==> config.mk <==
export PLATFORM = ihp-sg13g2
export DESIGN_NAME = alif_isi_monitor
export DESIGN_NICKNAME = d
export VERILOG_FILES = /design/src/rtl/alif_isi_pkg.sv /design/src/rtl/alif_isi_fifo.sv /design/src/rtl/alif_isi_monitor.sv
export SDC_FILE = /design/constraint.sdc
export NUM_CORES = 1
export LEC_CHECK = 0
export BUFFER_PORTS_ARGS = -buffer_cell sg13g2_buf_2
export CAP_MARGIN = 20
export CORE_ASPECT_RATIO = 0.5
export CORE_MARGIN = 24
export CORE_UTILIZATION = 42
export CTS_CLUSTER_SIZE = 7
export DETAILED_ROUTE_END_ITERATION = 8
export MAX_ROUTING_LAYER = Metal4
export PLACE_DENSITY = 0.66
export SYNTH_ARGS = -nofsm -noshare
export SYNTH_HDL_FRONTEND = slang
export SYNTH_SLANG_ARGS = --single-unit
==> constraint.sdc <==
create_clock -name clk -period 2.95 [get_ports clk]
set_input_delay 0.1475 -clock clk [delete_from_list [all_inputs] [get_ports clk]]
set_output_delay 0.1475 -clock clk [all_outputs]
set_load 0.01 [all_outputs]
==> src/rtl/alif_isi_pkg.sv <==
// Shared defaults, saturation constants and ISI state encoding for the ALIF ISI monitor.
package alif_isi_pkg;

  localparam int DEF_ISI_W      = 8;
  localparam int DEF_FIFO_DEPTH = 4;
  localparam int DEF_WIN_CYC    = 256;
  localparam int DEF_RATE_W     = 8;

  typedef logic [DEF_ISI_W-1:0] isi_t;

  localparam isi_t                  ISI_MAX  = {DEF_ISI_W{1'b1}};
  localparam logic [DEF_RATE_W-1:0] RATE_MAX = {DEF_RATE_W{1'b1}};

  typedef enum logic [0:0] {
    ST_IDLE  = 1'b0,
    ST_ARMED = 1'b1
  } isi_state_e;

endpackage

==> src/rtl/alif_isi_fifo.sv <==
// Synchronous ISI FIFO: registered level, no write-to-read bypass, drop flag when a push hits a full FIFO.
module alif_isi_fifo
  import alif_isi_pkg::*;
#(
  parameter int W     = DEF_ISI_W,
  parameter int DEPTH = DEF_FIFO_DEPTH
) (
  input  logic                   clk_i,
  input  logic                   rst_ni,
  input  logic                   push_i,
  input  logic [W-1:0]           data_i,
  input  logic                   ready_i,
  output logic                   valid_o,
  output logic [W-1:0]           data_o,
  output logic [$clog2(DEPTH):0] level_o,
  output logic                   drop_o
);

  localparam int AW = $clog2(DEPTH);
  localparam int LW = AW + 1;
  localparam logic [LW-1:0] FULL_LVL = LW'(DEPTH);

  logic [W-1:0]  mem_q [DEPTH];
  logic [AW-1:0] wr_q, wr_d, rd_q, rd_d;
  logic [LW-1:0] level_q, level_d;
  logic          full_s, pop_s, wr_en_s;

  assign full_s  = (level_q == FULL_LVL);
  assign pop_s   = ready_i && (level_q != '0);
  // A full FIFO still accepts a push when the head leaves on the same edge.
  assign wr_en_s = push_i && (!full_s || pop_s);
  assign drop_o  = push_i && full_s && !pop_s;

  assign valid_o = (level_q != '0);
  assign data_o  = valid_o ? mem_q[rd_q] : '0;
  assign level_o = level_q;

  always_comb begin
    wr_d    = wr_q;
    rd_d    = rd_q;
    level_d = level_q;
    if (wr_en_s) begin
      wr_d = wr_q + AW'(1);
    end else begin
      wr_d = wr_q;
    end
    if (pop_s) begin
      rd_d = rd_q + AW'(1);
    end else begin
      rd_d = rd_q;
    end
    case ({wr_en_s, pop_s})
      2'b10:   level_d = level_q + LW'(1);
      2'b01:   level_d = level_q - LW'(1);
      default: level_d = level_q;
    endcase
  end

  always_ff @(posedge clk_i) begin
    if (!rst_ni) begin
      wr_q    <= '0;
      rd_q    <= '0;
      level_q <= '0;
    end else begin
      wr_q    <= wr_d;
      rd_q    <= rd_d;
      level_q <= level_d;
    end
  end

  always_ff @(posedge clk_i) begin
    if (rst_ni && wr_en_s) begin
      mem_q[wr_q] <= data_i;
    end
  end

endmodule

==> src/rtl/alif_isi_monitor.sv <==
// ALIF spike statistics: inter-spike intervals into a FIFO plus windowed spike rate.
// Optional burst flag enabled by defining ALIF_ISI_BURST_EN.
module alif_isi_monitor
  import alif_isi_pkg::*;
#(
  parameter int ISI_W      = DEF_ISI_W,
  parameter int FIFO_DEPTH = DEF_FIFO_DEPTH,
  parameter int WIN_CYC    = DEF_WIN_CYC,
  parameter int RATE_W     = DEF_RATE_W
) (
  input  logic                        clk,
  input  logic                        rst_n,
  input  logic                        ena,
  input  logic                        spike_in,
  input  logic [ISI_W-1:0]            burst_thr,
  output logic                        isi_valid,
  input  logic                        isi_ready,
  output logic [ISI_W-1:0]            isi_data,
  output logic [$clog2(FIFO_DEPTH):0] fifo_level,
  output logic                        overflow,
  output logic [RATE_W-1:0]           rate_data,
  output logic                        rate_strobe,
  output logic                        burst_out
);

  localparam int WIN_W = $clog2(WIN_CYC);
  localparam logic [ISI_W-1:0]  ISI_SAT  = {ISI_W{1'b1}};
  localparam logic [RATE_W-1:0] RATE_SAT = {RATE_W{1'b1}};
  localparam logic [WIN_W-1:0]  WIN_LAST = WIN_W'(WIN_CYC - 1);

  isi_state_e        state_q, state_d;
  logic [ISI_W-1:0]  gap_q, gap_d, gap_inc_s;
  logic              push_q, push_d;
  logic [ISI_W-1:0]  push_data_q, push_data_d;
  logic              overflow_q, fifo_drop_s;
  logic [WIN_W-1:0]  win_q, win_d;
  logic [RATE_W-1:0] count_q, count_d, count_inc_s;
  logic [RATE_W-1:0] rate_data_q, rate_data_d;
  logic              rate_strobe_q, rate_strobe_d;
  logic              burst_q, burst_d;

  // gap+1 doubles as the ISI value pushed on a spike, so one saturating adder serves both.
  assign gap_inc_s   = (gap_q == ISI_SAT) ? ISI_SAT : gap_q + ISI_W'(1);
  assign count_inc_s = (spike_in && (count_q != RATE_SAT)) ? count_q + RATE_W'(1) : count_q;

  always_comb begin
    state_d       = state_q;
    gap_d         = gap_q;
    push_d        = 1'b0;
    push_data_d   = push_data_q;
    win_d         = win_q;
    count_d       = count_q;
    rate_data_d   = rate_data_q;
    rate_strobe_d = 1'b0;
    if (ena) begin
      case (state_q)
        ST_IDLE: begin
          if (spike_in) begin
            state_d = ST_ARMED;
            gap_d   = '0;
          end else begin
            state_d = ST_IDLE;
          end
        end
        ST_ARMED: begin
          if (spike_in) begin
            push_d      = 1'b1;
            push_data_d = gap_inc_s;
            gap_d       = '0;
          end else begin
            gap_d = gap_inc_s;
          end
        end
        default: state_d = ST_IDLE;
      endcase
      if (win_q == WIN_LAST) begin
        rate_data_d   = count_inc_s;
        rate_strobe_d = 1'b1;
        count_d       = '0;
        win_d         = '0;
      end else begin
        count_d = count_inc_s;
        win_d   = win_q + WIN_W'(1);
      end
    end else begin
      state_d = state_q;
    end
  end

`ifdef ALIF_ISI_BURST_EN
  assign burst_d = push_q && (push_data_q <= burst_thr);
`else
  logic unused_burst_thr;
  assign unused_burst_thr = ^burst_thr;
  assign burst_d = 1'b0;
`endif

  alif_isi_fifo #(
    .W     (ISI_W),
    .DEPTH (FIFO_DEPTH)
  ) u_fifo (
    .clk_i   (clk),
    .rst_ni  (rst_n),
    .push_i  (push_q),
    .data_i  (push_data_q),
    .ready_i (isi_ready),
    .valid_o (isi_valid),
    .data_o  (isi_data),
    .level_o (fifo_level),
    .drop_o  (fifo_drop_s)
  );

  always_ff @(posedge clk) begin
    if (!rst_n) begin
      state_q       <= ST_IDLE;
      gap_q         <= '0;
      push_q        <= 1'b0;
      push_data_q   <= '0;
      overflow_q    <= 1'b0;
      win_q         <= '0;
      count_q       <= '0;
      rate_data_q   <= '0;
      rate_strobe_q <= 1'b0;
      burst_q       <= 1'b0;
    end else begin
      state_q       <= state_d;
      gap_q         <= gap_d;
      push_q        <= push_d;
      push_data_q   <= push_data_d;
      overflow_q    <= overflow_q | fifo_drop_s;
      win_q         <= win_d;
      count_q       <= count_d;
      rate_data_q   <= rate_data_d;
      rate_strobe_q <= rate_strobe_d;
      burst_q       <= burst_d;
    end
  end

  assign overflow    = overflow_q;
  assign rate_data   = rate_data_q;
  assign rate_strobe = rate_strobe_q;
  assign burst_out   = burst_q;

endmodule

* Word-level counts from Yosys, hierarchy flattened
Memories as Yosys holds them, arrays and structs flattened. A register that Yosys moved wholly into a read port is not among the register bits.
Index checks and enable logic that the tools add are counted.
** Storage, ports and cells
- Bits in writable memories :: 32
- Memories :: 1
- Input port bits :: 13
- Bits in registers :: 51
- Output and inout bits :: 23
** Operators by class
- Add/sub/neg operators :: 7
- Mux-type cells :: 16
- Reduce and logical (&&, ||, !) cells :: 16
- Bitwise operators :: 2
- Equality and inequality tests :: 7
** Memories
- u_fifo.mem_q :: words 4, width 8, read ports 1, clocked after Yosys merged registers in 1, wr ports 1, RTL line alif_isi_fifo.sv:23 : logic [W-1:0] mem_q [DEPTH];
** Operators by type and width (number)
- $mux W8 :: 7
- $add A8 B1 Y8 const B :: 3
- $eq A8 B8 Y1 const B :: 2
- $pmux W8 S2 :: 1
- $ne A8 B8 Y1 const B :: 1
- $logic_and A1 B1 Y1 :: 6
- $pmux W3 S2 :: 1
- $reduce_and A2 Y1 :: 3
- $reduce_and A3 Y1 :: 2
- $mux W1 :: 5
- $add A2 B1 Y2 const B :: 2
- $mux W2 :: 2
- $add A3 B1 Y3 const B :: 1
- $eq A3 B3 Y1 const B :: 1
- $reduce_bool A3 Y1 :: 1
- $sub A3 B1 Y3 const B :: 1
- $eq A2 B1 Y1 const B :: 1
- $eq A2 B2 Y1 const B :: 1
- $logic_not A1 Y1 :: 2
- $ne A2 B2 Y1 const B :: 1
- $reduce_bool A2 Y1 :: 1
- $logic_or A1 B1 Y1 :: 1
- $not A1 Y1 :: 1
- $or A1 B1 Y1 :: 1

* Logic depth before layout (Yosys ltp)
Gate-level depths: netlist (run 1).
- Depth after elaboration :: 7
- Mapped depth :: 7
- Depth with buffers taken out :: 4

* Hierarchy
From an unflattened synthesis (run 1), not the netlist that was laid out.
** Second synthesis, totals
- Cells, all modules :: 395
- Area total of the unflattened synthesis :: 7641.9 um^2
** By module, submodules not included
- alif_isi_monitor :: times used 1, cells each 253, area each 4134.6 um^2
- alif_isi_fifo :: times used 1, cells each 142, area each 3507.2 um^2

* Worst setup path after synthesis (run 1)
Ideal clock, no wire load.
- Path kind :: register -> register
- Start point :: register u_fifo.level_q[2], in the netlist u_fifo.level_o[2]
- End point :: memory u_fifo.mem_q[3][0] (netlist bit)
- Data arrival time :: 0.896 ns
- Path buffers :: 2
- Clock period less this slack :: 1.017 ns
- Path slack :: 1.933 ns
- Stages on the path, launching flop included :: 7
- Library setup time :: 0.122 ns
- Path through :: dfrbpq_1 buf_4 nor2b_1 a21oi_2 and4_1 buf_8 mux2_1
** Between the ends
- Longest elaborated chain between the ends :: 7
** Ends and longest elaborated chain
- from (decl) :: RTL line alif_isi_fifo.sv:25 : logic [LW-1:0] level_q, level_d;
- from (signal assigned) :: RTL line alif_isi_fifo.sv:67 : level_q <= level_d;
- $eq A3 B3 Y1 / $reduce_bool A3 Y1 (equally long branches) :: RTL line alif_isi_fifo.sv:28, alif_isi_fifo.sv:29
- $logic_not A1 Y1 / $logic_and A1 B1 Y1 (equally long branches) :: RTL line alif_isi_fifo.sv:31, alif_isi_fifo.sv:29
- $logic_or A1 B1 Y1 * :: RTL line alif_isi_fifo.sv:31 : assign wr_en_s = push_i && (!full_s || pop_s);
- $logic_and A1 B1 Y1 * :: RTL line alif_isi_fifo.sv:31
- $logic_and A1 B1 Y1 * :: RTL line alif_isi_fifo.sv:72 : if (rst_ni && wr_en_s) begin
- $mux W1 * :: RTL line alif_isi_fifo.sv:72
- $mux W1 (implied by the code) * :: RTL line alif_isi_fifo.sv:73 : mem_q[wr_q] <= data_i;
- to (decl) :: RTL line alif_isi_fifo.sv:23
Mark *: on every way between the ends. The rest lies on a longest branch, timed or not.

* Worst setup path in the final report (run 1)
- Start point :: register push_q
- End point :: memory u_fifo.mem_q[0][1] (netlist bit)
** Between the ends
- Longest elaborated chain between the ends :: 4
** Ends and longest elaborated chain
- from (decl) :: RTL line alif_isi_monitor.sv:33 : logic push_q, push_d;
- from (signal assigned) :: RTL line alif_isi_monitor.sv:128 : push_q <= push_d;
- $logic_and A1 B1 Y1 :: RTL line alif_isi_fifo.sv:31
- $logic_and A1 B1 Y1 :: RTL line alif_isi_fifo.sv:72
- $mux W1 :: RTL line alif_isi_fifo.sv:72
- $mux W1 (implied by the code) :: RTL line alif_isi_fifo.sv:73
No other way between the ends.

==> results of run 1 <==
[critical path: stages (launching register included)]
cell and delay, ps:
dfrbpq_1 230, inv_1 60, a21oi_2 120, nand4_1 620, mux2_1 260
[registers in the layout, indices dropped and copies added (netlist names), named ones only]
name,count
gap_q,8
count_q,8
u_fifo.rd_q,2
rate_strobe,1
overflow,1
push_q,1
u_fifo.level_o,3
win_q,8
u_fifo.wr_q,2
push_data_q,8
u_fifo.mem_q,32
rate_data,8
state_q,1
[worst min-delay path by stage]
stage	slack, ps	endpoint	start	cells past startpoint
floorplan	290	u_fifo.wr_q[1]	u_fifo.wr_q[1]	2
global placement	280	rate_data[0]	rate_data[0]	2
detailed placement	280	rate_data[0]	rate_data[0]	2
CTS	50	u_fifo.rd_q[0]	rst_n	2
global route	50	u_fifo.rd_q[0]	rst_n	2
finish	60	u_fifo.rd_q[0]	rst_n	2
[power breakdown]
group / switching [mW] / internal [mW] / total, mW
sequential: 0.00891 / 1.58 / 1.58
clock: 0.366 / 0.822 / 1.19
combinational: 0.0392 / 0.0174 / 0.0567
[kinds of logic (layout without fill, tap and decap cells)]
logic type,Yosys count,count (layout),synth area share (%)
muxes,40,40,11.2
buffers and inverters,54,88,6.93
DFF,85,85,52.6
xor gates and xnor gates,12,12,2.20
AOI/OAI and AO/OA,82,82,9.82
and+or+nand+nor,147,147,17.0
other,2,86,0.183
[final cells by class]
| cell class | count | area [µm²] | area share [%] |
|---|---|---|---|
| inverter | 14 | 76.2 | 0.825 |
| timing repair buffer | 46 | 381 | 4.12 |
| multi-input combinational | 281 | 3180 | 34.5 |
| sequential | 85 | 4160 | 45.1 |
| clock inverter | 11 | 59.9 | 0.648 |
| tie | 86 | 624 | 6.76 |
| clock buffer | 17 | 749 | 8.11 |
[metal layers]
layer | vias up | part of all wire [%] | track usage (%)
Metal2 | 1398 | 54 | 11.4
Metal5 | - | 0 | -
Metal1 | 1682 | - | -
Metal3 | 33 | 45 | 7.96
Metal4 | 0 | 0.99 | 0
[stage by stage]
| step | total power, mW | instance area, µm² | util [%] |
|---|---|---|---|
| after floorplan | 1.64 | 8520 | - |
| after CTS | 2.85 | 9240 | 50.4 |
| after global routing | 2.91 | 9240 | 50.4 |
| after detailed placement | 1.65 | 8430 | 46.0 |
| after global placement | 1.65 | 8430 | 46.0 |
| final | 2.83 | 9240 | 50.4 |
[layout by cell type (no fill, tap or decap)]
master,n
a21o_1,6
a21oi_1,30
a21oi_2,1
a221oi_1,1
and2_1,18
and3_1,3
and4_1,7
buf_1,20
buf_16,16
buf_2,26
buf_8,1
dfrbpq_1,85
inv_1,25
mux2_1,32
mux4_1,8
nand2_1,25
nand2b_1,5
nand3_1,26
nand3b_1,3
nand4_1,14
nor2_1,24
nor2_2,1
nor2b_1,4
nor3_1,5
nor4_1,5
o21ai_1,44
or2_1,5
or3_1,2
tiehi,85
tielo,1
xnor2_1,4
xor2_1,8
==> metrics.csv, run 1 <==
metric,value,unit
status,"complete, but fails checks",
failing checks,max-fanout violations,
post-CTS setup buffer count,0,
synth warn,1,
reg2reg path depth,4,
synth-to-layout area growth,16.8,%
critical path launch point type,register,
DR WL/cell,22.2,µm
IO Count,36,
Final Critical Period,1410,ps
drt drc,0,
WP data arrival,1580,ps
Resized cells post-CTS,0,
"flops & latches, synth",85,
first-pass GRT wire length,19900,µm
vias in the first global route,3287,
terminus of the critical flop-to-flop path,u_fifo.mem_q[0][1],
Final Skew,6.87,ps
core area,0.0183,mm²
Routed WL,12000,µm
"non-filler cells, final",540,
sequential element share of the synthesized area,52.6,%
"Distinct cells, synth",32,
clock buffer depth,2,
hold slack,55.4,ps
worst min path class,in2reg,
final period utilization,47.8,%
RD Place Congestion,0.578,
CP Data Required Time,3120,ps
wire length on Metal2,6440,µm
end of the critical path,u_fifo.mem_q[0][1],
flop2flop setup slack,1540,ps
HPWL Detailed,8650,µm
Root Driver,buf_8,
Site Rows,25,
via density per instance,5.76,
first drt pass iteration count,6,
"top cells by area, synth","dfrbpq_1 53%, mux2_1 7.3%, o21ai_1 5.0%",
"Setup violations, final",0,
CP endpoint kind,register,
share of the synthesized area in the top cell type,52.6,%
leak pwr,614,nW
"area leader, netlist",dfrbpq_1,
Starting Density,43.2,%
Initial DRC Count,195,
CTS tree,built,
I/O Buffers,26,
Post-synth top cells,"85 x dfrbpq_1, 44 x o21ai_1, 32 x mux2_1",
# clock sinks,85,
dpl ws,1500,ps
Clock Pin Slew Worst Setup and Hold Paths,30,ps
pin count of the biggest net entering global routing,17,
Tapcell Cnt,0,
Placed Cells incl. Taps,512,
antenna violations before repair,0,
Final WS setup,1540,ps
critical path peak fanout,8,
ys flop type,dfrbpq_1,
die height,145,µm
Max Slew Vio Count,0,
diode count,0,
chip width,242,µm
GRT overflow,0,
Mapped Area,0.00791,mm²
pins over their fanout limit,1,
ANT nets after route,0,
full die area,0.0351,mm²
clock buffer count from CTS,17,
most common cell in the netlist,dfrbpq_1,
Metal3 wire length,5420,µm
later-pin clock latency in the skew report,290,ps
Vias,3113,
final-layout fill cell count,1048,
worst r2r src,push_q,
htree depth,4,
cell count after synthesis,422,
Setup TNS,0,ps
proportion of layout cells with a drive suffix above 1,8.33,%
Max Clock Freq,0.709,GHz
endpoints failing hold,0,
Max IR drop VDD,3.74,mV
critical path class,reg2reg,
maxcap violations,0,
GRT Util Overall,6.58,%
hold buffer count at CTS,0,
nets,544,
worst-margin pin slew,702,ps
Syn Area/Cell,18.7,µm²
Worst setup startpoint,push_q,
slew margin rel.,72.0,%
wire length on Metal4,118,µm
RSZ-0062 raised after global routing,no,
power density over the cells,306,mW/mm²
(Power assumes the default switching activity.)
==> run 2, diff against run 1 <==
clock period = 1.3 ns   (was 2.95 ns; I/O delays follow)
==> run 2 against run 1 <==
Effect of this change:
- the flow still finishes with violations (max-fanout violations)
- hold slack gained 2.9 ps
- clock power is 130% higher
- die area did not move
- sequential cell count unchanged
- sequential share of layout area decreased by 0.35 points
- power is 130% higher
==> metrics.csv, run 2 (synthesis gave the netlist of run 1 again) <==
metric,value,unit,change
status,"complete, but fails checks",,
failing checks,max-fanout violations,,
Placed Cells incl. Taps,519,,+1.4%
Reg power frac,55.8,%,-0.2 points
Largest Register,u_fifo.mem_q,,
"Setup violations, final",0,,unchanged
register area,0.00416,mm²,unchanged
Max IR drop VDD,6.71,mV,+80%
pin count of the biggest net entering global routing,17,,unchanged
nets,553,,+1.7%
full die area,0.0351,mm²,unchanged
chip width,242,µm,unchanged
antenna violations before repair,0,,unchanged
terminus of the critical flop-to-flop path,u_fifo.mem_q[3][1],,
critical path class,reg2out,,
Final Skew,6.19,ps,-0.676 ps
multi-input logic area,0.00318,mm²,unchanged
worst hold path startpoint,isi_ready,,
vias in the first global route,3137,,-4.6%
Starting Density,43.2,%,unchanged
worst-margin pin slew,354,ps,-348 ps
proportion of layout cells with a drive suffix above 1,8.93,%,+0.59 points
final period utilization,91.7,%,
most frequent cells in the layout,"85 x dfrbpq_1, 85 x tiehi, 44 x o21ai_1",,
clock buffer count from CTS,17,,unchanged
first drt pass iteration count,4,,-2
GRT Util Overall,6.50,%,-0.087 points
synth-to-layout area growth,17.7,%,
Root Driver,buf_8,,
internal power,5.48,mW,+130%
critical path launch point type,register,,
# clock sinks,85,,unchanged
reg2reg path depth,4,,unchanged
first-pass GRT wire length,19100,µm,-3.7%
CP endpoint kind,output port,,
drt drc,0,,unchanged
"non-filler cells, final",549,,+1.7%
Max Slew Vio Count,0,,unchanged
IO Count,36,,unchanged
core area,0.0183,mm²,unchanged
later-pin clock latency in the skew report,300,ps,about the same
Setup TNS,0,ps,unchanged
I/O Buffers,26,,unchanged
Clock Pin Slew Worst Setup and Hold Paths,30,ps,about the same
DR WL/cell,22.0,µm,-0.81%
RSZ-0062 raised after global routing,no,,
critical path peak fanout,8,,unchanged
pins over their fanout limit,1,,unchanged
Routed WL,12100,µm,+0.84%
Max Clock Freq,0.839,GHz,
hold buffer count at CTS,0,,unchanged
sw power,0.955,mW,+130%
htree depth,4,,unchanged
CP Data Required Time,1240,ps,-1880 ps
HPWL Detailed,8540,µm,-1.3%
diode count,0,,unchanged
maxcap violations,0,,unchanged
clock buffer depth,2,,unchanged
Site Rows,25,,unchanged
Tapcell Cnt,0,,unchanged
endpoints failing hold,0,,unchanged
slew margin rel.,85.9,%,+14 points
final-layout fill cell count,1040,,-0.76%
power density over the cells,691,mW/mm²,+130%
CTS tree,built,,
worst min path class,in2reg,,
die height,145,µm,unchanged
Initial DRC Count,145,,-26%
WHS Path Cells,4,,+2
flop2flop setup slack,150,ps,-1390 ps
Gate power share,2.0,%,about the same
Final Critical Period,1190,ps,
Clock power frac,42.1,%,about the same
RD Place Congestion,0.578,,about the same
ANT nets after route,0,,unchanged
GRT overflow,0,,unchanged
WP data arrival,1130,ps,-450 ps
leak pwr,611,nW,-0.49%
via density per instance,5.65,,-2.0%
Net Sw Frac,14.8,%,+0.18 points
max FFs per register,32,,unchanged
Vias,3102,,-0.35%
worst r2r src,push_q,,
run 2: worst max path at each step:
| stage | cells after the start | from | endpoint | slack, ps |
|---|---|---|---|---|
| CTS | 5 | u_fifo.level_o[2] | isi_data[0] | 50 |
| finish | 5 | u_fifo.level_o[0] | isi_data[4] | 110 |
| global placement | 4 | push_q | u_fifo.mem_q[2][0] | 180 |
| floorplan | 6 | u_fifo.level_o[2] | u_fifo.mem_q[3][0] | 280 |
| detailed placement | 4 | push_q | u_fifo.mem_q[2][7] | 160 |
| global route | 5 | u_fifo.level_o[1] | isi_data[0] | 0.1 |
run 2: worst max-delay path, stage by stage, from the launching register on:
cell	delay, ps
dfrbpq_1	180
buf_1	150
or3_1	170
buf_2	150
and2_1	110
buf_2	80
run 2: cell type report:
| class | count | area share (%) |
|---|---|---|
| repair buffers | 55 | 4.87 |
| flip-flops and latches | 85 | 44.7 |
| tie cells | 86 | 6.70 |
| inverters | 14 | 0.818 |
| clock buffers | 17 | 8.05 |
| clock inverters | 11 | 0.643 |
| multi-input cells | 281 | 34.2 |
run 2: per-stage QoR:
| stage | instance area [µm²] | worst slack, ps | hold WS [ps] | power, mW | utilization, % |
|---|---|---|---|---|---|
| 2_1_floorplan | 8520 | 283 | 232 | 3.73 | - |
| 3_3_place_gp | 8480 | 180 | 278 | 3.75 | 46.3 |
| 3_5_place_dp | 8480 | 165 | 280 | 3.75 | 46.3 |
| 4_1_cts | 9300 | 52.6 | 36.1 | 6.49 | 50.7 |
| 5_1_grt | 9310 | 0.147 | 47.4 | 6.62 | 50.8 |
| 6_report | 9310 | 108 | 58.4 | 6.44 | 50.8 |
run 2: repair_timing:
action / CTS / global route
endpoints found under the setup margin: 7 / 7
gates cloned: 0 / 0
gates resized for setup: 1 / 1
pin swaps: 0 / 1
setup buffers: 0 / 2
run 2: routing by layer:
layer	global-route usage [%]	up-vias	share of wire, %	routed length, µm
Metal5	-	-	0	0
Metal1	-	1707	-	-
Metal4	0	0	2.6	316
Metal3	7.50	62	43	5160
Metal2	11.7	1333	55	6600
run 2: power by group through the flow:
stage / logic [mW] / registers (mW) / clock network (mW)
floorplan: 0.113 / 3.62 / 0
global placement: 0.126 / 3.63 / 0
detailed placement: 0.128 / 3.63 / 0
CTS: 0.128 / 3.59 / 2.76
global route: 0.151 / 3.60 / 2.87
finish: 0.131 / 3.59 / 2.71
